The PDK used here is ASAP7 with modified .lib files: the timing, capacitance and power values were changed, while the .lef, .gds and wire RC files are unchanged. All results below are for the modified .lib, and differ from what the original PDK gives.

<file path="src/rtl/shift_sequencer_if.sv">
// Command handshake and shift-register drive bundle for shift_sequencer.
// slave = sequencer side, master = command source / register side.
interface shift_sequencer_if #(
  parameter int DATA_W = 8,
  parameter int AMT_W  = 3
);
  logic              cmd_valid;
  logic              cmd_ready;
  logic [2:0]        cmd_op;
  logic [DATA_W-1:0] cmd_data;
  logic [AMT_W-1:0]  cmd_amt;
  logic [DATA_W-1:0] sh_q;
  logic [DATA_W-1:0] sh_in;
  logic [1:0]        sh_s;
  logic              sh_il;
  logic              sh_ir;
  logic              busy;
  logic              done;
  logic              err;

  modport slave (
    input  cmd_valid, cmd_op, cmd_data, cmd_amt, sh_q,
    output cmd_ready, sh_in, sh_s, sh_il, sh_ir,
    output busy, done, err
  );

  modport master (
    output cmd_valid, cmd_op, cmd_data, cmd_amt, sh_q,
    input  cmd_ready, sh_in, sh_s, sh_il, sh_ir,
    input  busy, done, err
  );
endinterface

</file>
<file path="src/rtl/shift_sequencer.sv">
// Sequencer turning load/shift/rotate commands into per-cycle
// select codes and fill bits for an 8-bit universal shift register.
module shift_sequencer #(
  parameter int DATA_W = 8,
  parameter int AMT_W  = 3
) (
  input  logic clk,
  input  logic reset,
  shift_sequencer_if.slave bus
);

  localparam logic [1:0] S_IDLE  = 2'd0;
  localparam logic [1:0] S_LOAD  = 2'd1;
  localparam logic [1:0] S_SHIFT = 2'd2;
  localparam logic [1:0] S_DONE  = 2'd3;

  localparam logic [2:0] OP_LOAD = 3'b000;
  localparam logic [2:0] OP_SLL  = 3'b001;
  localparam logic [2:0] OP_SRA  = 3'b011;
  localparam logic [2:0] OP_ROL  = 3'b100;
  localparam logic [2:0] OP_ROR  = 3'b101;

  logic [1:0]        r_state;
  logic [2:0]        r_op;
  logic [DATA_W-1:0] r_data;
  logic [AMT_W-1:0]  r_cnt;
  logic              r_err;

  logic w_acc;
  logic w_legal;
  logic w_left;
  logic w_msb;
  logic w_lsb;

  assign bus.cmd_ready = (r_state == S_IDLE) & ~reset;
  assign w_acc   = bus.cmd_valid & bus.cmd_ready;
  assign w_legal = (bus.cmd_op < 3'b110);

  always_ff @(posedge clk or posedge reset) begin
    if (reset) begin
      r_state <= S_IDLE;
      r_op    <= '0;
      r_data  <= '0;
      r_cnt   <= '0;
      r_err   <= 1'b0;
    end else begin
      unique case (r_state)
        S_IDLE: begin
          if (w_acc) begin
            r_op   <= bus.cmd_op;
            r_data <= bus.cmd_data;
            r_cnt  <= bus.cmd_amt;
            r_err  <= ~w_legal;
            if (!w_legal)
              r_state <= S_DONE;
            else if (bus.cmd_op == OP_LOAD)
              r_state <= S_LOAD;
            else if (bus.cmd_amt == '0)
              r_state <= S_DONE;
            else
              r_state <= S_SHIFT;
          end
        end
        S_LOAD: r_state <= S_DONE;
        S_SHIFT: begin
          r_cnt <= r_cnt - AMT_W'(1);
          if (r_cnt == AMT_W'(1))
            r_state <= S_DONE;
        end
        S_DONE: r_state <= S_IDLE;
      endcase
    end
  end

  // fill bits come straight from the fed-back register output
  assign w_left = (r_op == OP_SLL) | (r_op == OP_ROL);
  assign w_msb  = bus.sh_q[DATA_W-1];
  assign w_lsb  = bus.sh_q[0];

  always_comb begin
    bus.sh_s  = 2'b00;
    bus.sh_il = 1'b0;
    bus.sh_ir = 1'b0;
    unique case (1'b1)
      (r_state == S_LOAD): bus.sh_s = 2'b01;
      (r_state == S_SHIFT): begin
        bus.sh_s  = w_left ? 2'b10 : 2'b11;
        bus.sh_ir = (r_op == OP_ROL) & w_msb;
        bus.sh_il = ((r_op == OP_SRA) & w_msb)
                  | ((r_op == OP_ROR) & w_lsb);
      end
      default: ;
    endcase
  end

  assign bus.sh_in = r_data;
  assign bus.busy  = (r_state != S_IDLE);
  assign bus.done  = (r_state == S_DONE);
  assign bus.err   = (r_state == S_DONE) & r_err;

endmodule
</file>
<file path="src/flat_wrapper.sv">
// flat-port wrapper written by rule: the top's interface ports become plain ports
module shift_sequencer_flat 
#(
  parameter int DATA_W = 8,
  parameter int AMT_W  = 3
)
  (clk, reset, bus_cmd_valid, bus_cmd_op, bus_cmd_data, bus_cmd_amt, bus_sh_q, bus_cmd_ready, bus_sh_in, bus_sh_s, bus_sh_il, bus_sh_ir, bus_busy, bus_done, bus_err);
  shift_sequencer_if #(.DATA_W(DATA_W), .AMT_W(AMT_W)) bus_i ();
  input  logic clk;
  input  logic reset;
  input wire logic [$bits(bus_i.cmd_valid)-1:0] bus_cmd_valid;
  input wire logic [$bits(bus_i.cmd_op)-1:0] bus_cmd_op;
  input wire logic [$bits(bus_i.cmd_data)-1:0] bus_cmd_data;
  input wire logic [$bits(bus_i.cmd_amt)-1:0] bus_cmd_amt;
  input wire logic [$bits(bus_i.sh_q)-1:0] bus_sh_q;
  output wire logic [$bits(bus_i.cmd_ready)-1:0] bus_cmd_ready;
  output wire logic [$bits(bus_i.sh_in)-1:0] bus_sh_in;
  output wire logic [$bits(bus_i.sh_s)-1:0] bus_sh_s;
  output wire logic [$bits(bus_i.sh_il)-1:0] bus_sh_il;
  output wire logic [$bits(bus_i.sh_ir)-1:0] bus_sh_ir;
  output wire logic [$bits(bus_i.busy)-1:0] bus_busy;
  output wire logic [$bits(bus_i.done)-1:0] bus_done;
  output wire logic [$bits(bus_i.err)-1:0] bus_err;
  assign bus_i.cmd_valid = bus_cmd_valid;
  assign bus_i.cmd_op = bus_cmd_op;
  assign bus_i.cmd_data = bus_cmd_data;
  assign bus_i.cmd_amt = bus_cmd_amt;
  assign bus_i.sh_q = bus_sh_q;
  assign bus_cmd_ready = bus_i.cmd_ready;
  assign bus_sh_in = bus_i.sh_in;
  assign bus_sh_s = bus_i.sh_s;
  assign bus_sh_il = bus_i.sh_il;
  assign bus_sh_ir = bus_i.sh_ir;
  assign bus_busy = bus_i.busy;
  assign bus_done = bus_i.done;
  assign bus_err = bus_i.err;
  shift_sequencer #(.DATA_W(DATA_W), .AMT_W(AMT_W)) u_core (.clk(clk), .reset(reset), .bus(bus_i));
endmodule
</file>
<file path="config.mk">
export PLATFORM = asap7
export DESIGN_NAME = shift_sequencer_flat
export DESIGN_NICKNAME = d
export VERILOG_FILES = /design/src/rtl/shift_sequencer_if.sv /design/src/rtl/shift_sequencer.sv /design/src/flat_wrapper.sv
export SDC_FILE = /design/constraint.sdc
export NUM_CORES = 1
export LEC_CHECK = 0
export ABC_AREA = 1
export BUFFER_PORTS_ARGS = -buffer_cell BUFx2_ASAP7_75t_R
export CAP_MARGIN = 20
export CORE_MARGIN = 3
export CORE_UTILIZATION = 46
export CORNER = WC
export DETAILED_ROUTE_END_ITERATION = 7
export PLACE_DENSITY = 0.76
export SETUP_SLACK_MARGIN = 30.0
export SYNTH_ARGS = -nofsm -noshare
export SYNTH_HDL_FRONTEND = slang
export SYNTH_SLANG_ARGS = --single-unit
export WC_NLDM_LIB_FILES = /design/modified/asap7sc7p5t_AO_RVT_SS_nldm_211120.lib /design/modified/asap7sc7p5t_INVBUF_RVT_SS_nldm_220122.lib /design/modified/asap7sc7p5t_OA_RVT_SS_nldm_211120.lib /design/modified/asap7sc7p5t_SIMPLE_RVT_SS_nldm_211120.lib /design/modified/asap7sc7p5t_SEQ_RVT_SS_nldm_220123.lib
</file>
<file path="constraint.sdc">
# times in ps, capacitances in fF
create_clock -name clk -period 260 [get_ports clk]
set_input_delay 39 -clock clk [delete_from_list [all_inputs] [get_ports clk]]
set_output_delay 39 -clock clk [all_outputs]
set_load 0.5 [all_outputs]
</file>
<file path="asap7_excerpts/config.mk">
# Excerpt of asap7/config.mk
# A value set with ?= is a default, which the design's own settings replace.
export DONT_USE_CELLS          = *x1p*_ASAP7* *xp*_ASAP7*
export DONT_USE_CELLS          += SDF* ICG*
export PLACE_DENSITY ?= 0.60
export MIN_ROUTING_LAYER       ?= M2
export MIN_CLK_ROUTING_LAYER   ?= M4
export MAX_ROUTING_LAYER       ?= M7
</file>
<file path="asap7_excerpts/tech.lef">
# Excerpt of asap7/lef/asap7_tech_1x_201209.lef
LAYER M1
  TYPE ROUTING ;
  DIRECTION VERTICAL ;
  PITCH 0.036 ;
  WIDTH 0.018 ;
END M1
LAYER M2
  TYPE ROUTING ;
  DIRECTION HORIZONTAL ;
  WIDTH 0.018 ;
  PITCH 0.045 0.036 ;
END M2
LAYER M3
  TYPE ROUTING ;
  DIRECTION VERTICAL ;
  PITCH 0.036 ;
  WIDTH 0.018 ;
END M3
LAYER M4
  TYPE ROUTING ;
  DIRECTION HORIZONTAL ;
  PITCH 0.048 ;
  WIDTH 0.024 ;
END M4
LAYER M5
  TYPE ROUTING ;
  DIRECTION VERTICAL ;
  PITCH 0.048 ;
  WIDTH 0.024 ;
END M5
LAYER M6
  TYPE ROUTING ;
  DIRECTION HORIZONTAL ;
  PITCH 0.064 ;
  WIDTH 0.032 ;
END M6
LAYER M7
  TYPE ROUTING ;
  DIRECTION VERTICAL ;
  PITCH 0.064 ;
  WIDTH 0.032 ;
  TYPE ROUTING ;
  DIRECTION VERTICAL ;
END M7
# Excerpt of asap7/lef/asap7sc7p5t_28_R_1x_220121a.lef
SITE asap7sc7p5t
  CLASS CORE ;
  SIZE 0.054 BY 0.270 ;
END asap7sc7p5t
</file>
<file path="asap7_excerpts/setRC.tcl">
# Excerpt of asap7/setRC.tcl
# Resistance in kohm and capacitance in fF, per um of wire. Final timing uses extracted values instead.
set_layer_rc -layer M2 -resistance 4.62311E-02 -capacitance 1.84542E-01
set_layer_rc -layer M3 -resistance 3.63251E-02 -capacitance 1.53955E-01
set_layer_rc -layer M4 -resistance 2.03083E-02 -capacitance 1.89434E-01
set_layer_rc -layer M5 -resistance 1.93005E-02 -capacitance 1.71593E-01
set_layer_rc -layer M6 -resistance 1.18619E-02 -capacitance 1.76146E-01
set_layer_rc -layer M7 -resistance 1.25311E-02 -capacitance 1.47030E-01
set_wire_rc -signal -resistance 3.23151E-02 -capacitance 1.73323E-01
set_wire_rc -clock -resistance 5.13971E-02 -capacitance 1.44549E-01
</file>
<file path="asap7_excerpts/modified/cells.lib">
/* modified .lib (not the original values) */
/* An excerpt, not the whole library; the values are the modified ones that the flow read. Cells:
   for some kinds of gate, the type with the most total area after synthesis (run 1). It also covers
   part of the worst setup path after layout (run 1). Delay tables are given for some arcs of that
   path, cut to the rows and columns near its slews and loads. Further tables are examples, with
   their first few index points only. All files have the units and conditions of the first.
   Everything else is left out. */
/* /design/modified/asap7sc7p5t_AO_RVT_SS_nldm_211120.lib (modified) */
library (asap7sc7p5t_AO_RVT_SS_nldm_211120) {
  delay_model : table_lookup;
  capacitive_load_unit (1,ff);
  leakage_power_unit : "1pW";
  time_unit : "1ps";
  voltage_unit : "1V";
  input_threshold_pct_fall : 50;
  input_threshold_pct_rise : 50;
  nom_voltage : 0.63;
  output_threshold_pct_fall : 50;
  output_threshold_pct_rise : 50;
  slew_lower_threshold_pct_fall : 10;
  slew_lower_threshold_pct_rise : 10;
  slew_upper_threshold_pct_fall : 90;
  slew_upper_threshold_pct_rise : 90;
  lu_table_template (delay_template_7x7_x1) {
    variable_1 : input_net_transition;
    variable_2 : total_output_net_capacitance;
  }
  power_lut_template (power_template_7x7_x1) {
    variable_1 : input_transition_time;
    variable_2 : total_output_net_capacitance;
  }
  cell (AOI21x1_ASAP7_75t_R) {
    area : 0.11664;
    leakage_power () {
      value : 1211.88;
    }
    pin (Y) {
      direction : output;
      function : "(!A1 * !B) + (!A2 * !B)";
      timing () {
        related_pin : "A1";
        timing_sense : negative_unate;
        timing_type : combinational;
        cell_rise (delay_template_7x7_x1) {
          index_1 ("5, 10, 20");
          index_2 ("0.36, 0.72, 1.44");
          values ( \
            "10.1174, 12.1823, 16.1581", \
            "11.1161, 13.196, 17.2293", \
            "13.0061, 15.1875, 19.2421" \
          );
        }
      }
      internal_power () {
        related_pin : "B";
        when : "(!A1 * !A2)";
        rise_power (power_template_7x7_x1) {
          index_1 ("5, 10");
          index_2 ("0.36, 0.72, 1.44");
          values ( \
            "0.355154, 0.359503, 0.363733", \
            "0.349033, 0.35134, 0.357326" \
          );
        }
      }
    }
    pin (A1) {
      direction : input;
      capacitance : 0.844149;
    }
    pin (A2) {
      direction : input;
      capacitance : 0.725989;
    }
    pin (B) {
      direction : input;
      capacitance : 0.874407;
    }
  }
}
/* /design/modified/asap7sc7p5t_INVBUF_RVT_SS_nldm_220122.lib (modified) */
library (asap7sc7p5t_INVBUF_RVT_SS_nldm_211120) {
  lu_table_template (delay_template_7x7_x1) {
    variable_1 : input_net_transition;
    variable_2 : total_output_net_capacitance;
  }
  power_lut_template (power_template_7x7_x1) {
    variable_1 : input_transition_time;
    variable_2 : total_output_net_capacitance;
  }
  cell (BUFx3_ASAP7_75t_R) {
    area : 0.08748;
    pin (Y) {
      direction : output;
      function : "A";
      timing () {
        related_pin : "A";
        timing_sense : positive_unate;
        timing_type : combinational;
        cell_rise (delay_template_7x7_x1) {
          index_1 ("20, 40, 80");
          index_2 ("1.44, 2.88");
          values ( \
            "22.5288, 25.628", \
            "28.0943, 31.2292", \
            "36.1468, 39.4111" \
          );
        }
      }
    }
    pin (A) {
      direction : input;
      capacitance : 0.511305;
    }
  }
  cell (BUFx6f_ASAP7_75t_R) {
    area : 0.1458;
    leakage_power () {
      value : 4073.55;
    }
    pin (Y) {
      direction : output;
      function : "A";
    }
    pin (A) {
      direction : input;
      capacitance : 0.973739;
    }
  }
  cell (INVx1_ASAP7_75t_R) {
    area : 0.04374;
    leakage_power () {
      value : 594.013;
    }
    pin (Y) {
      direction : output;
      function : "!A";
      internal_power () {
        related_pin : "A";
        rise_power (power_template_7x7_x1) {
          index_1 ("5, 10");
          index_2 ("0.72, 1.44");
          values ( \
            "0.139982, 0.142143", \
            "0.135981, 0.139061" \
          );
        }
      }
    }
    pin (A) {
      direction : input;
      capacitance : 0.451437;
    }
  }
  cell (INVx2_ASAP7_75t_R) {
    area : 0.05832;
    pin (Y) {
      direction : output;
      function : "!A";
      timing () {
        related_pin : "A";
        timing_sense : negative_unate;
        timing_type : combinational;
        cell_rise (delay_template_7x7_x1) {
          index_1 ("20, 40, 80, 160");
          index_2 ("1.44, 2.88, 5.76");
          values ( \
            "11.9769, 16.0926, 23.795", \
            "15.8562, 21.6156, 30.0165", \
            "20.947, 28.9262, 40.7557", \
            "27.419, 38.2788, 54.7423" \
          );
        }
      }
    }
    pin (A) {
      direction : input;
      capacitance : 0.865301;
    }
  }
}
/* /design/modified/asap7sc7p5t_OA_RVT_SS_nldm_211120.lib (modified) */
library (asap7sc7p5t_OA_RVT_SS_nldm_211120) {
  lu_table_template (delay_template_7x7_x1) {
    variable_1 : input_net_transition;
    variable_2 : total_output_net_capacitance;
  }
  cell (OA21x2_ASAP7_75t_R) {
    area : 0.10206;
    leakage_power () {
      value : 1297.75;
    }
    pin (Y) {
      direction : output;
      function : "(A1 * B) + (A2 * B)";
      timing () {
        related_pin : "A1";
        timing_sense : positive_unate;
        timing_type : combinational;
        cell_rise (delay_template_7x7_x1) {
          index_1 ("5, 10");
          index_2 ("1.44, 2.88");
          values ( \
            "25.6677, 30.5996", \
            "26.9691, 31.9078" \
          );
        }
      }
    }
    pin (A1) {
      direction : input;
      capacitance : 0.415534;
    }
    pin (A2) {
      direction : input;
      capacitance : 0.439768;
    }
    pin (B) {
      direction : input;
      capacitance : 0.430602;
    }
  }
}
/* /design/modified/asap7sc7p5t_SIMPLE_RVT_SS_nldm_211120.lib (modified) */
library (asap7sc7p5t_SIMPLE_RVT_SS_nldm_211120) {
  lu_table_template (delay_template_7x7_x1) {
    variable_1 : input_net_transition;
    variable_2 : total_output_net_capacitance;
  }
  cell (AND2x2_ASAP7_75t_R) {
    area : 0.08748;
    leakage_power () {
      value : 1671.26;
    }
    pin (Y) {
      direction : output;
      function : "(A * B)";
    }
    pin (A) {
      direction : input;
      capacitance : 0.438546;
    }
    pin (B) {
      direction : input;
      capacitance : 0.48058;
    }
  }
  cell (AND3x1_ASAP7_75t_R) {
    area : 0.08748;
    pin (Y) {
      direction : output;
      function : "(A * B * C)";
      timing () {
        related_pin : "B";
        timing_sense : positive_unate;
        timing_type : combinational;
        cell_rise (delay_template_7x7_x1) {
          index_1 ("10, 20");
          index_2 ("0.72, 1.44");
          values ( \
            "35.9825, 42.0555", \
            "38.4822, 44.5332" \
          );
        }
      }
    }
    pin (A) {
      direction : input;
      capacitance : 0.537695;
    }
    pin (B) {
      direction : input;
      capacitance : 0.50091;
    }
    pin (C) {
      direction : input;
      capacitance : 0.500136;
    }
  }
  cell (NAND2x1_ASAP7_75t_R) {
    area : 0.08748;
    leakage_power () {
      value : 469.154;
    }
    pin (Y) {
      direction : output;
      function : "(!A) + (!B)";
    }
    pin (A) {
      direction : input;
      capacitance : 0.786164;
    }
    pin (B) {
      direction : input;
      capacitance : 0.785777;
    }
  }
  cell (NAND2x2_ASAP7_75t_R) {
    area : 0.1458;
    pin (Y) {
      direction : output;
      function : "(!A) + (!B)";
      timing () {
        related_pin : "A";
        timing_sense : negative_unate;
        timing_type : combinational;
        cell_fall (delay_template_7x7_x1) {
          index_1 ("10, 20, 40");
          index_2 ("1.44, 2.88");
          values ( \
            "15.9724, 20.3182", \
            "19.4208, 24.0592", \
            "24.2375, 29.8433" \
          );
        }
      }
    }
    pin (A) {
      direction : input;
      capacitance : 1.52254;
    }
    pin (B) {
      direction : input;
      capacitance : 1.62431;
    }
  }
  cell (NOR2x1_ASAP7_75t_R) {
    area : 0.08748;
    leakage_power () {
      value : 743.892;
    }
    pin (Y) {
      direction : output;
      function : "(!A * !B)";
      timing () {
        related_pin : "A";
        timing_sense : negative_unate;
        timing_type : combinational;
        cell_rise (delay_template_7x7_x1) {
          index_1 ("5, 10, 20");
          index_2 ("0.72, 1.44");
          values ( \
            "14.363, 19.1526", \
            "16.0441, 20.8692", \
            "18.9543, 23.8155" \
          );
        }
      }
    }
    pin (A) {
      direction : input;
      capacitance : 0.902597;
    }
    pin (B) {
      direction : input;
      capacitance : 0.917428;
    }
  }
  cell (TIEHIx1_ASAP7_75t_R) {
    area : 0.04374;
    leakage_power () {
      value : 0.756108;
    }
    pin (H) {
      direction : output;
      function : "1";
    }
  }
  cell (XNOR2x2_ASAP7_75t_R) {
    area : 0.16038;
    leakage_power () {
      value : 1771.18;
    }
    pin (Y) {
      direction : output;
      function : "(A * B) + (!A * !B)";
      timing () {
        related_pin : "A";
        timing_sense : positive_unate;
        timing_type : combinational;
        when : "B";
        cell_rise (delay_template_7x7_x1) {
          index_1 ("5, 10, 20");
          index_2 ("1.44, 2.88");
          values ( \
            "36.4153, 43.1357", \
            "37.9265, 44.6494", \
            "40.9051, 47.6156" \
          );
        }
      }
    }
    pin (A) {
      direction : input;
      capacitance : 0.811972;
    }
    pin (B) {
      direction : input;
      capacitance : 0.772912;
    }
  }
}
/* /design/modified/asap7sc7p5t_SEQ_RVT_SS_nldm_220123.lib (modified) */
library (asap7sc7p5t_SEQ_RVT_SS_nldm_220123) {
  lu_table_template (delay_template_7x7) {
    variable_1 : input_net_transition;
    variable_2 : total_output_net_capacitance;
  }
  power_lut_template (passive_power_template_7x1) {
    variable_1 : input_transition_time;
  }
  cell (DFFASRHQNx1_ASAP7_75t_R) {
    area : 0.37908;
    leakage_power () {
      value : 2002.19;
    }
    pin (QN) {
      direction : output;
      function : "IQN";
      timing () {
        related_pin : "CLK";
        timing_sense : non_unate;
        timing_type : rising_edge;
        cell_fall (delay_template_7x7) {
          index_1 ("20, 40");
          index_2 ("1.44, 2.88, 5.76");
          values ( \
            "82.8498, 95.2067, 113.081", \
            "88.8566, 101.222, 119.084" \
          );
        }
      }
    }
    pin (CLK) {
      direction : input;
      capacitance : 0.368885;
      internal_power () {
        when : "(!D * !RESETN * !SETN * !QN)";
        rise_power (passive_power_template_7x1) {
          index_1 ("5, 10");
          values ( \
            "0.303543, 0.301295" \
          );
        }
      }
    }
    pin (D) {
      direction : input;
      capacitance : 0.448639;
    }
    pin (RESETN) {
      direction : input;
      capacitance : 0.598421;
    }
    pin (SETN) {
      direction : input;
      capacitance : 0.872448;
    }
    ff (IQN,IQNN) {
      clear : "!SETN";
      clocked_on : "CLK";
      next_state : "!D";
      preset : "!RESETN";
    }
  }
}
</file>
Results with the modified .lib:
* The excerpt's cells in the synthesized netlist (run 1)
** Instances and area
- DFFASRHQNx1 :: number 17, total area 6.444 um^2
- AOI21x1 :: number 38, total area 4.432 um^2
- INVx1 :: number 34, total area 1.487 um^2
- NOR2x1 :: number 6, total area 0.525 um^2
- AND2x2 :: number 5, total area 0.437 um^2
- OA21x2 :: number 3, total area 0.306 um^2
- BUFx6f :: number 2, total area 0.292 um^2
- AND3x1 :: number 3, total area 0.262 um^2
- NAND2x1 :: number 2, total area 0.175 um^2
- XNOR2x2 :: number 1, total area 0.160 um^2
- NAND2x2 :: number 1, total area 0.146 um^2
- BUFx3 :: number 1, total area 0.087 um^2
- TIEHIx1 :: number 1, total area 0.044 um^2
- other types (9) :: number 13, total area 1.589 um^2
- total :: number 127, total area 16.388 um^2

* Worst setup path after layout (run 1), arc by arc
With extracted wires. A load is pins plus wire; the timer also models wire resistance, so a delay can differ from the table's value at that load.
** Launch
- Path kind :: reg-to-output
- Clock arrival at the launching flip-flop :: 52.2 ps
** Arcs
- DFFASRHQNx1 :: pins CLK to QN, transitions rise to fall, wire delay to the input 0.0 ps, input transition 37.5 ps, output load 3.54 fF, cell delay 104.3 ps
- INVx2 :: pins A to Y, transitions fall to rise, wire delay to the input 0.5 ps, input transition 59.1 ps, output load 2.22 fF, cell delay 21.9 ps
- NAND2x2 :: pins A to Y, transitions rise to fall, wire delay to the input 0.2 ps, input transition 26.5 ps, output load 2.88 fF, cell delay 25.8 ps
- INVx2 :: pins A to Y, transitions fall to rise, wire delay to the input 0.3 ps, input transition 43.8 ps, output load 1.18 fF, cell delay 15.2 ps
- AND3x1 :: pins B to Y, transitions rise to rise, wire delay to the input 0.1 ps, input transition 17.4 ps, output load 0.75 fF, cell delay 38.1 ps
- BUFx3 :: pins A to Y, transitions rise to rise, wire delay to the input 0.1 ps, input transition 21.2 ps, output load 0.91 fF, cell delay 21.7 ps
** At the end point
- Data arrival time :: 280.6 ps
- Data required time :: 221.0 ps
- Setup slack :: -59.6 ps

Results with the modified .lib:
==> summary.txt, run 1 <==
Detailed-routed wire length on M4 - 38 um
Area of the mapped netlist - 16.4 sq um
Number of violations of the max-capacitance limit - 0
Proportion of synthesized flip-flops having asynchronous set or reset - 100%
Largest cells by area after synthesis - DFFASRHQNx1 39%, AOI21x1 27%, INVx1 9.1%, NOR2x1 3.2%, AND2x2 2.7%
Ordered cell list for the critical path - INVx2 -> NAND2x2 -> INVx2 -> AND3x1 -> BUFx3
Filler Cell Count - 168
Power density over the cells - 24400 mW/mm^2
Starting density of the core - 48.7%
Total power - 0.601 mW
Total global routing overflow - 0
Total routing usage reported by global routing - 3.66%
Final core area utilization - 73.2%
Synthesized area per cell - 0.129 sq um
Number of buffers created by CTS - 3
Register bit count reported by yosys - 17
Delay of the slowest cell on the worst path - 104 ps
Remaining antenna violation count - 0
Number of distinct library cell variants in the gate-level netlist after synthesis - 22
Number of inserted diodes - 0
Transition time of the tightest slew-check pin - 75.2 ps
Average wire length per cell after detail routing - 1.66 um
Total number of nets in the final design - 237
Number of endpoints with negative hold slack in the final report - 0
Standard cell core area - 33.7 sq um
Worst-case setup margin in the final layout - -59.6 ps
Kind of critical path - reg2out
Total instance count after detailed placement - 230
Routed length on M2 - 109 um
Cell count after synthesis - 127
Share of the yosys chip area belonging to registers - 39.3%
Clock sink total - 17
Outcome - finished with violations
First-pass DRT Iterations - 2
Clock slew at reported path FFs - 38 ps
Sequential cell fraction of total power - 29.2%
Net switching power figure - 0.160 mW
Chip height - 12.0 um
Area enclosed by the die boundary - 143 sq um
Wire length of the first global-routing pass - 660 um
Number of max-slew violations in the final report - 0
CTS Root Buffer Type - BUFx2
Maximum number of pins on one net before global-route repair - 18
Via-to-Cell Ratio - 5.51
Floorplan die width - 12.0 um
Part of the power in the clock network - 8.6%
Count leader, synth - AOI21x1
Data arrival time of the critical path - 281 ps
Vias - 1395
Comb pwr share - 62.1%
Max transition margin - 76.5%
Leakage Power - 179 nW
Max IR drop VDD - 0.00659 V
Min-delay worst type - in2reg
Count of routing violations after the opening detailed-route iteration - 22
Number of global-route vias before repair - 1435
Library cell with the largest summed area after synthesis - DFFASRHQNx1
Yosys warns - 1
Most used flip-flop cell after synthesis - DFFASRHQNx1
Internal - 0.440 mW
Worst Hold Slack - 2.22 ps
PortBufs - 34
Number of H-tree levels - 1
Fraction of post-synthesis cell area in the top cell type by area - 39.3%
WP data required - 221 ps
Top cells by count, synth - 38 x AOI21x1, 34 x INVx1, 17 x DFFASRHQNx1, 6 x NOR2x1, 5 x AND2x2
Placement Rows - 21
Ratio of cells with drive above 1 in the final layout - 44.1%
Portion of the clock cycle consumed by the worst path in the final layout - 123%
Fraction of power spent switching nets - 26.7%
Setup Skew - 3.52 ps
HPWL after DPL - 330 um
Max Buffers Root-to-Sink - 2
Total setup violations reported at the end of the flow - 25
TritonCTS clock tree - built
I/O pin count - 41
Final period demand of the worst path - 320 ps
DRC violation count after routing - 0
TNS Setup - -1006 ps
Area delta synth->final - 50.5%
M3 WL post-DR - 223 um
Fin cells - 253
Aggregate routed wire length - 419 um
Seq. cell area - 6.44 sq um
Top achievable clock speed - 3130 MHz
Library cell appearing most often on the critical path - INVx2
Final weighted congestion in routability-driven placement - 0.469
RSZ-0062 raised after global routing - true
Critical Path Start Type - register
CP max FO - 4
Clk Latency, worst-skew pair - 52 ps
Endpoint type of the worst setup path - output pin
Violated checks - setup timing
Area used by multi-input combinational logic - 8.09 sq um
Worst path slowest cell - DFFASRHQNx1
## registers in the layout, summed over array words and instances, names as in the netlist
register,count
u_core.bus.sh_in,8
u_core.r_cnt,3
u_core.r_err,1
u_core.r_op,3
u_core.r_state,2
## critical path: cells and delay by family (launching register included)
family	cells	cell delay, ps
simple gates	2	64
buf+inv	3	59
flops	1	104
## cell families (layout without fill, tap and decap cells)
family          count (synthesis)  in the layout  synth area share (%)
flops                          17             17                  39.3
compound gates                 48             48                  34.3
buf+inv                        40            107                  13.0
other cells                     1             17                 0.267
xor+xnor                        1              1                 0.979
simple gates                   20             21                  12.2
## power by group through the flow
stage               Clock (mW)  Sequential, mW  Combinational (mW)
global route            0.0532           0.177               0.391
finish                  0.0519           0.176               0.374
detailed placement           0           0.177               0.306
floorplan                    0           0.172               0.204
global placement             0           0.177               0.302
CTS                     0.0513           0.175               0.369
## routing by layer
metal  part of all wire (%)  global-route usage [%]  up-vias
M6                        0                       0        0
M4                      9.1                    1.89       30
M5                       11                    2.36        0
M1                        -                       -      546
M3                       53                    8.01       80
M2                       26                    5.64      739
M7                        0                       0        -
## cell usage in the layout (no fill, tap or decap)
cell | netlist | layout
AND2x2 | 5 | 5
AND2x4 | 1 | 2
AND3x1 | 3 | 3
AO21x1 | 3 | 3
AOI211x1 | 2 | 2
AOI21x1 | 38 | 38
BUFx10 | 0 | 1
BUFx2 | 2 | 37
BUFx3 | 1 | 24
BUFx6f | 2 | 11
DFFASRHQNx1 | 17 | 17
INVx1 | 34 | 30
INVx2 | 0 | 3
INVx3 | 0 | 1
NAND2x1 | 2 | 1
NAND2x2 | 1 | 2
NAND3x1 | 1 | 1
NOR2x1 | 6 | 4
NOR2x2 | 1 | 3
OA21x2 | 3 | 3
OAI21x1 | 1 | 1
OAI22x1 | 1 | 1
TIEHIx1 | 1 | 17
XNOR2x2 | 1 | 1
## repair_timing
item,in CTS,in global routing
endpoints found under the setup margin,25,25
gates cloned,1,0
gates resized for setup,24,3
pin swaps,5,7
hold buffers,6,2
setup buffers,9,1
endpoints found under the hold margin,6,2
## metrics by stage
stage                     worst slack, ps  area [sq um]
final                               -59.6          24.7
after global routing                -68.9          24.7
after CTS                           -60.8          24.3
after detailed placement            -8.94          21.9
after global placement              -5.14          21.9
after floorplan                     -21.4          17.1
## layout make-up
cell class | instances | area share (%)
Tap cell | 42 | 4.96
Timing Repair Buffer | 69 | 25.1
Sequential cell | 17 | 26.1
Inverter | 34 | 6.32
Clock buffer | 4 | 1.71
Tie cell | 17 | 3.01
Multi-Input combinational cell | 70 | 32.8
## path summary, 6_finish.rpt
check,start,endpoint,slack (ps),cells after the start
hold / removal,bus_cmd_op[0],u_core.r_op[0]$_DFFE_PP0P_,2,3
setup reg to reg,u_core.r_state[0]$_DFFE_PP0P_,u_core.r_cnt[0]$_DFFE_PP0P_,-51,7
hold reg to reg,u_core.bus.sh_in[4]$_DFFE_PP0P_,u_core.bus.sh_in[4]$_DFFE_PP0P_,76,3
max in group asynchronous,reset,u_core.r_cnt[2]$_DFFE_PP0P_,204,3
min in group asynchronous,reset,u_core.r_state[0]$_DFFE_PP0P_,28,3
setup / recovery,u_core.r_state[1]$_DFFE_PP0P_,bus_sh_ir,-60,5
Note: power is estimated with default switching activity, not from simulation.
==> inputs of run 2 (changes only) <==
--- a/config.mk
+++ b/config.mk
@@ -13,4 +13,5 @@
 export CORNER = WC
 export DETAILED_ROUTE_END_ITERATION = 7
+export GPL_TIMING_DRIVEN = 0
 export PLACE_DENSITY = 0.76
 export SETUP_SLACK_MARGIN = 30.0
==> constraint.sdc (replaced) <==
# times in ps, capacitances in fF
create_clock -name clk -period 260 [get_ports clk]
set_input_delay 0 -clock clk [delete_from_list [all_inputs] [get_ports clk]]
set_output_delay 0 -clock clk [all_outputs]
set_load 0.5 [all_outputs]
Results with the modified .lib:
==> run 2 against run 1 <==
Effect of this change:
- the flow still finishes with violations (setup timing)
- largest cell class unchanged
- highest routed layer unchanged
- clock power is 31% lower
- first-iteration DRC count is 86% higher
- routed wire length is 9.5% higher
- count of clock-buffer cells in the layout stayed put
- combinational power is 2% higher
==> summary.txt, run 2 (synthesis gave the netlist of run 1 again) <==
Cells on worst reg2reg path - 6 (-1)
CTS Root Buffer Type - BUFx2
First-pass DRT Iterations - 2 (unchanged)
DRC violation count after routing - 0 (unchanged)
Wire length of the first global-routing pass - 705 um (+6.8%)
Min-Delay Path Depth - 5 (+2)
I/O pin count - 41 (unchanged)
Worst Hold Slack - 3.81 ps (+1.60 ps)
Number of buffers created by CTS - 3 (unchanged)
Number of H-tree levels - 1 (unchanged)
Area enclosed by the die boundary - 143 sq um (unchanged)
Max FFs per register - 8 (unchanged)
Detailed-routed wire length on M4 - 45 um (+18%)
M3 WL post-DR - 251 um (+13%)
Endpoint type of the worst setup path - output pin
Area delta synth->final - 58.5%
Clock slew at reported path FFs - 36 ps (about the same)
Total number of nets in the final design - 256 (+8.0%)
Data arrival time of the critical path - 283 ps (+2 ps)
Max Used Layer - M5
PortBufs - 33 (-2.9%)
Clock sink total - 17 (unchanged)
Vias - 1491 (+6.9%)
Max transition margin - 44.4% (-32 points)
Number of inserted diodes - 0 (unchanged)
Clk Latency, worst-skew pair - 53 ps (about the same)
Startpoint of the worst register-to-register path - u_core.r_state[0]$_DFFE_PP0P_
Top achievable clock speed - 3540 MHz (+13%)
Placed inst area - 20.7 sq um (-5.3%)
HPWL after DPL - 311 um (-5.6%)
Critical Path Start Type - register
Power density over the cells - 22700 mW/mm^2 (-7.0%)
TritonCTS clock tree - built
Cell area after layout - 26.0 sq um (+5.3%)
Number of endpoints with negative hold slack in the final report - 0 (unchanged)
Kind of critical path - reg2out
Aggregate routed wire length - 459 um (+9.5%)
Standard cell core area - 33.7 sq um (unchanged)
Number of violations of the max-capacitance limit - 0 (unchanged)
Placement Rows - 21 (unchanged)
Number of global-route vias before repair - 1496 (+4.3%)
Fin cells - 272 (+7.5%)
Remaining antenna violation count - 0 (unchanged)
Transition time of the tightest slew-check pin - 178 ps (+103 ps)
Max Buffers Root-to-Sink - 2 (unchanged)
Routed length on M2 - 121 um (+11%)
Startpoint of the worst hold path - bus_cmd_amt[1]
Leakage Power - 193 nW (+7.5%)
Total setup violations reported at the end of the flow - 19 (-24%)
Critical path startpoint - u_core.r_state[0]$_DFFE_PP0P_
Filler Cell Count - 163 (-3.0%)
Total power - 0.589 mW (-2.1%)
Area used by multi-input combinational logic - 7.95 sq um (-1.8%)
Violated checks - setup timing
Ratio of cells with drive above 1 in the final layout - 48.7% (+4.6 points)
Setup Skew - 4.86 ps (+1.34 ps)
WP data required - 260 ps (+39 ps)
Worst-case setup margin in the final layout - -22.7 ps (+36.9 ps)
Floorplan die width - 12.0 um (unchanged)
Seq. cell area - 6.44 sq um (unchanged)
Maximum number of pins on one net before global-route repair - 19 (+1)
Average wire length per cell after detail routing - 1.69 um (+1.9%)
Final period demand of the worst path - 283 ps (-36.9 ps)
Total global routing overflow - 0 (unchanged)
Starting density of the core - 48.7% (unchanged)
Count of routing violations after the opening detailed-route iteration - 41 (+86%)
Portion of the clock cycle consumed by the worst path in the final layout - 109% (-14 points)
Most used cells in the layout excluding fill and tap cells - 62 x BUFx2, 38 x AOI21x1, 30 x INVx1
Min-delay worst type - in2reg
Final weighted congestion in routability-driven placement - 0.476 (+1.4%)
TNS Setup - -292 ps (+714 ps)
Most frequent standard cell in the layout excluding fill and tap cells - BUFx2
Max IR drop VDD - 0.00621 V (-5.7%)
RSZ-0062 raised after global routing - true
Total instance count after detailed placement - 218 (-5.2%)
Via-to-Cell Ratio - 5.48 (-0.58%)
Number of max-slew violations in the final report - 0 (unchanged)
Total routing usage reported by global routing - 3.97% (+0.31 points)
CP max FO - 4 (unchanged)
Outcome - finished with violations
Chip height - 12.0 um (unchanged)
run 2: critical path: stages, from the launching register on:
cell and delay (ps):
DFFASRHQNx1 83, BUFx6f 28, BUFx6f 21, NAND2x2 29
INVx2 17, AND3x1 28, BUFx3 22
run 2: layout make-up:
class	instances	share of cell area, %
Timing Repair Buffer	83	26.6
Buffer	6	3.26
Multi-Input combinational cell	69	30.6
Tap cell	42	4.72
Sequential cell	17	24.8
Clock buffer	4	1.12
Inverter	34	6.01
Tie cell	17	2.86
run 2: repair_timing:
action / in CTS / in global routing
gates cloned: 1 / 0
setup buffers: 14 / 6
pin swaps: 19 / 10
hold buffers: 29 / 0
hold endpoints to repair: 33 / 0
setup endpoints to repair: 24 / 25
gates resized for setup: 26 / 2
run 2: power breakdown:
| part | leakage, nW | internal (mW) | switching, mW |
|---|---|---|---|
| sequential | 22.0 | 0.157 | 0.0148 |
| combinational | 168 | 0.250 | 0.130 |
| clock | 2.72 | 0.0188 | 0.0170 |
run 2: metal layers:
layer | vias to the layer above | GRT usage (%)
M3 | 91 | 9.31
M7 | - | 0
M1 | 583 | -
M4 | 33 | 1.80
M6 | 0 | 0
M5 | 0 | 1.95
M2 | 784 | 6.15
run 2: worst paths after layout:
| check | end | slack (ps) |
|---|---|---|
| worst max-delay path | bus_sh_ir | -23 |
| worst min-delay path | u_core.r_cnt[1]$_DFFE_PP0P_ | 4 |
| worst max register to register | u_core.r_op[2]$_DFFE_PP0P_ | -21 |
| worst min register to register | u_core.bus.sh_in[5]$_DFFE_PP0P_ | 76 |
| max in group asynchronous | u_core.r_op[2]$_DFFE_PP0P_ | 203 |
| min in group asynchronous | u_core.r_op[0]$_DFFE_PP0P_ | 16 |
run 2: metrics by stage:
step,setup WS [ps],utilization (%)
after floorplan,-21.4,-
after global placement,-37.5,61.5
after detailed placement,-41.6,61.5
after CTS,-16.5,75.2
after global routing,-31.3,77.1
final,-22.7,77.1
==> inputs of run 3 (changes only) <==
- CORE_ASPECT_RATIO: unset -> 1.2
Results with the modified .lib:
==> run 3 against run 2 <==
Effect of this change:
- the flow still finishes with violations (setup timing)
- sequential share of layout area barely moved
- combinational power is 1% lower
- core utilization rose by 0.47 points
- clock skew decreased by 0.45 ps
- setup slack better by 6.6 ps
- global-route usage fell by 0.12 points
- first-iteration DRC count fell by 27%
- sequential power is essentially flat
- clock power rose by 43%
- non-clock buffer count decreased by 1
- design area rose by 0.17%
- critical path type unchanged
- critical endpoint is now bus_sh_s[0]
==> summary.txt, run 3 (synthesis gave the netlist of run 1 again) <==
Max FFs per register - 8 (unchanged)
Critical Path Start Type - register
WP data required - 260 ps (about the same)
M3 WL post-DR - 246 um (-2.0%)
Max Buffers Root-to-Sink - 2 (unchanged)
Number of max-slew violations in the final report - 0 (unchanged)
HPWL after DPL - 334 um (+7.1%)
Max transition margin - 46.4% (+2.0 points)
Minimum setup slack after placement - -41.0 ps (+0.550 ps)
Violated checks - setup timing
Kind of critical path - reg2out
Via-to-Cell Ratio - 5.24 (-4.4%)
Most used cells in the layout excluding fill and tap cells - 59 x BUFx2, 38 x AOI21x1, 28 x INVx1
Count of routing violations after the opening detailed-route iteration - 30 (-27%)
Final period demand of the worst path - 276 ps (-6.56 ps)
Max IR drop VDD - 0.0177 V (+190%)
Most frequent standard cell in the layout excluding fill and tap cells - BUFx2
Cell area after layout - 26.0 sq um (+0.17%)
Clock slew at reported path FFs - 38 ps (+2 ps)
Detailed-routed wire length on M4 - 58 um (+29%)
Worst path slowest cell - DFFASRHQNx1
RSZ-0062 raised after global routing - true
Crit path buffers/inverters - 3 (-1)
Top achievable clock speed - 3620 MHz (+2.4%)
Vias - 1441 (-3.4%)
Total number of nets in the final design - 255 (-0.39%)
Starting density of the core - 48.9% (+0.21 points)
Maximum number of pins on one net before global-route repair - 19 (unchanged)
CP max FO - 4 (unchanged)
Aggregate routed wire length - 455 um (-0.87%)
Routed length on M2 - 116 um (-4.1%)
Number of buffers created by CTS - 3 (unchanged)
Setup Skew - 4.41 ps (-0.450 ps)
Outcome - finished with violations
Placement Rows - 23 (+9.5%)
Endpoint type of the worst setup path - output pin
Ratio of cells with drive above 1 in the final layout - 49.3% (+0.65 points)
Standard cell core area - 33.5 sq um (-0.43%)
Worst Hold Slack - 1.54 ps (-2.27 ps)
Crit path max-delay family - flip-flops
Total setup violations reported at the end of the flow - 22 (+3)
Number of violations of the max-capacitance limit - 0 (unchanged)
Number of endpoints with negative hold slack in the final report - 0 (unchanged)
Final core area utilization - 77.6% (+0.47 points)
Power density over the cells - 23100 mW/mm^2 (+1.8%)
PortBufs - 33 (unchanged)
Worst-case setup margin in the final layout - -16.1 ps (+6.56 ps)
Average wire length per cell after detail routing - 1.65 um (-2.0%)
Number of logic stages on the critical path including buffering - 6 (unchanged)
Portion of the clock cycle consumed by the worst path in the final layout - 106% (-2.5 points)
CTS Root Buffer Type - BUFx2
I/O pin count - 41 (unchanged)
Number of H-tree levels - 1 (unchanged)
Ordered cell list for the critical path - BUFx6f -> BUFx6f -> NAND2x2 -> AO21x1 -> OAI22x1 -> BUFx3
Area delta synth->final - 58.7%
Final weighted congestion in routability-driven placement - 0.456 (-4.2%)
Min-Delay Path Depth - 5 (unchanged)
Data arrival time of the critical path - 276 ps (-7 ps)
Transition time of the tightest slew-check pin - 172 ps (-6.26 ps)
Chip height - 12.5 um (+4.8%)
Total routing usage reported by global routing - 3.85% (-0.12 points)
Total global routing overflow - 0 (unchanged)
Leakage Power - 190 nW (-1.3%)
Library cell appearing most often on the critical path - BUFx6f
Min-delay worst type - in2reg
DRC violation count after routing - 0 (unchanged)
Max Used Layer - M5
Area enclosed by the die boundary - 144 sq um (+0.21%)
Delay of the slowest cell on the worst path - 83 ps (about the same)
TritonCTS clock tree - built
Clock sink total - 17 (unchanged)
Remaining antenna violation count - 0 (unchanged)
Clk Latency, worst-skew pair - 52 ps (about the same)
Number of inserted diodes - 0 (unchanged)
Number of global-route vias before repair - 1521 (+1.7%)
Floorplan die width - 11.4 um (-4.3%)
Cells on worst reg2reg path - 6 (unchanged)
TNS Setup - -201 ps (+90.6 ps)
First-pass DRT Iterations - 2 (unchanged)
Wire length of the first global-routing pass - 712 um (+0.99%)
Placed inst area - 20.8 sq um (+0.56%)
-- run 3: layer usage --
metal | track usage, % | vias up
M4 | 2.36 | 27
M5 | 1.51 | 0
M2 | 5.61 | 749
M3 | 9.16 | 84
M1 | - | 581
M7 | 0 | -
M6 | 0 | 0
-- run 3: worst paths after layout --
path / start / to / slack (ps)
max: u_core.r_state[0]$_DFFE_PP0P_ / bus_sh_s[0] / -16
min: bus_cmd_amt[0] / u_core.r_state[0]$_DFFE_PP0P_ / 2
max reg2reg: u_core.r_state[1]$_DFFE_PP0P_ / u_core.r_err$_DFFE_PP0P_ / -13
min reg2reg: u_core.bus.sh_in[5]$_DFFE_PP0P_ / u_core.bus.sh_in[5]$_DFFE_PP0P_ / 77
max in group asynchronous: reset / u_core.r_op[2]$_DFFE_PP0P_ / 205
min in group asynchronous: reset / u_core.bus.sh_in[0]$_DFFE_PP0P_ / 15
-- run 3: what timing repair did --
action / CTS / global route
resized for setup: 22 / 4
hold buffers: 28 / 0
gates cloned: 0 / 0
endpoints found under the setup margin: 24 / 25
endpoints found under the hold margin: 33 / 0
setup buffers: 16 / 5
pin swaps: 8 / 1
-- run 3: area by class of cell --
cell class | instances | area (sq um)
fill | 167 | 7.52
inverter | 34 | 1.59
buffer | 6 | 0.846
timing repair buffer | 82 | 6.68
clock buffer | 4 | 0.423
multi-input combinational | 69 | 7.95
tie | 17 | 0.744
sequential | 17 | 6.44
tap | 46 | 1.34
-- run 3: through the flow --
step | cells | total power, mW
4_1_cts | 270 | 0.582
3_5_place_dp | 222 | 0.445
3_3_place_gp | 222 | 0.438
5_1_grt | 275 | 0.622
2_1_floorplan | 143 | 0.376
6_report | 275 | 0.600
-- run 3: where the power goes --
group	leakage, nW	internal, mW	total, mW	switching [mW]
combinational	163	0.248	0.377	0.129
sequential	22.0	0.157	0.172	0.0149
clock	5.09	0.0337	0.0512	0.0176
total	190	0.439	0.600	0.161
-- run 3: tightest hold or removal path: stages --
cell	delay, ps
BUFx2	16
BUFx2	19
INVx1	10
AOI21x1	13
AOI211x1	19
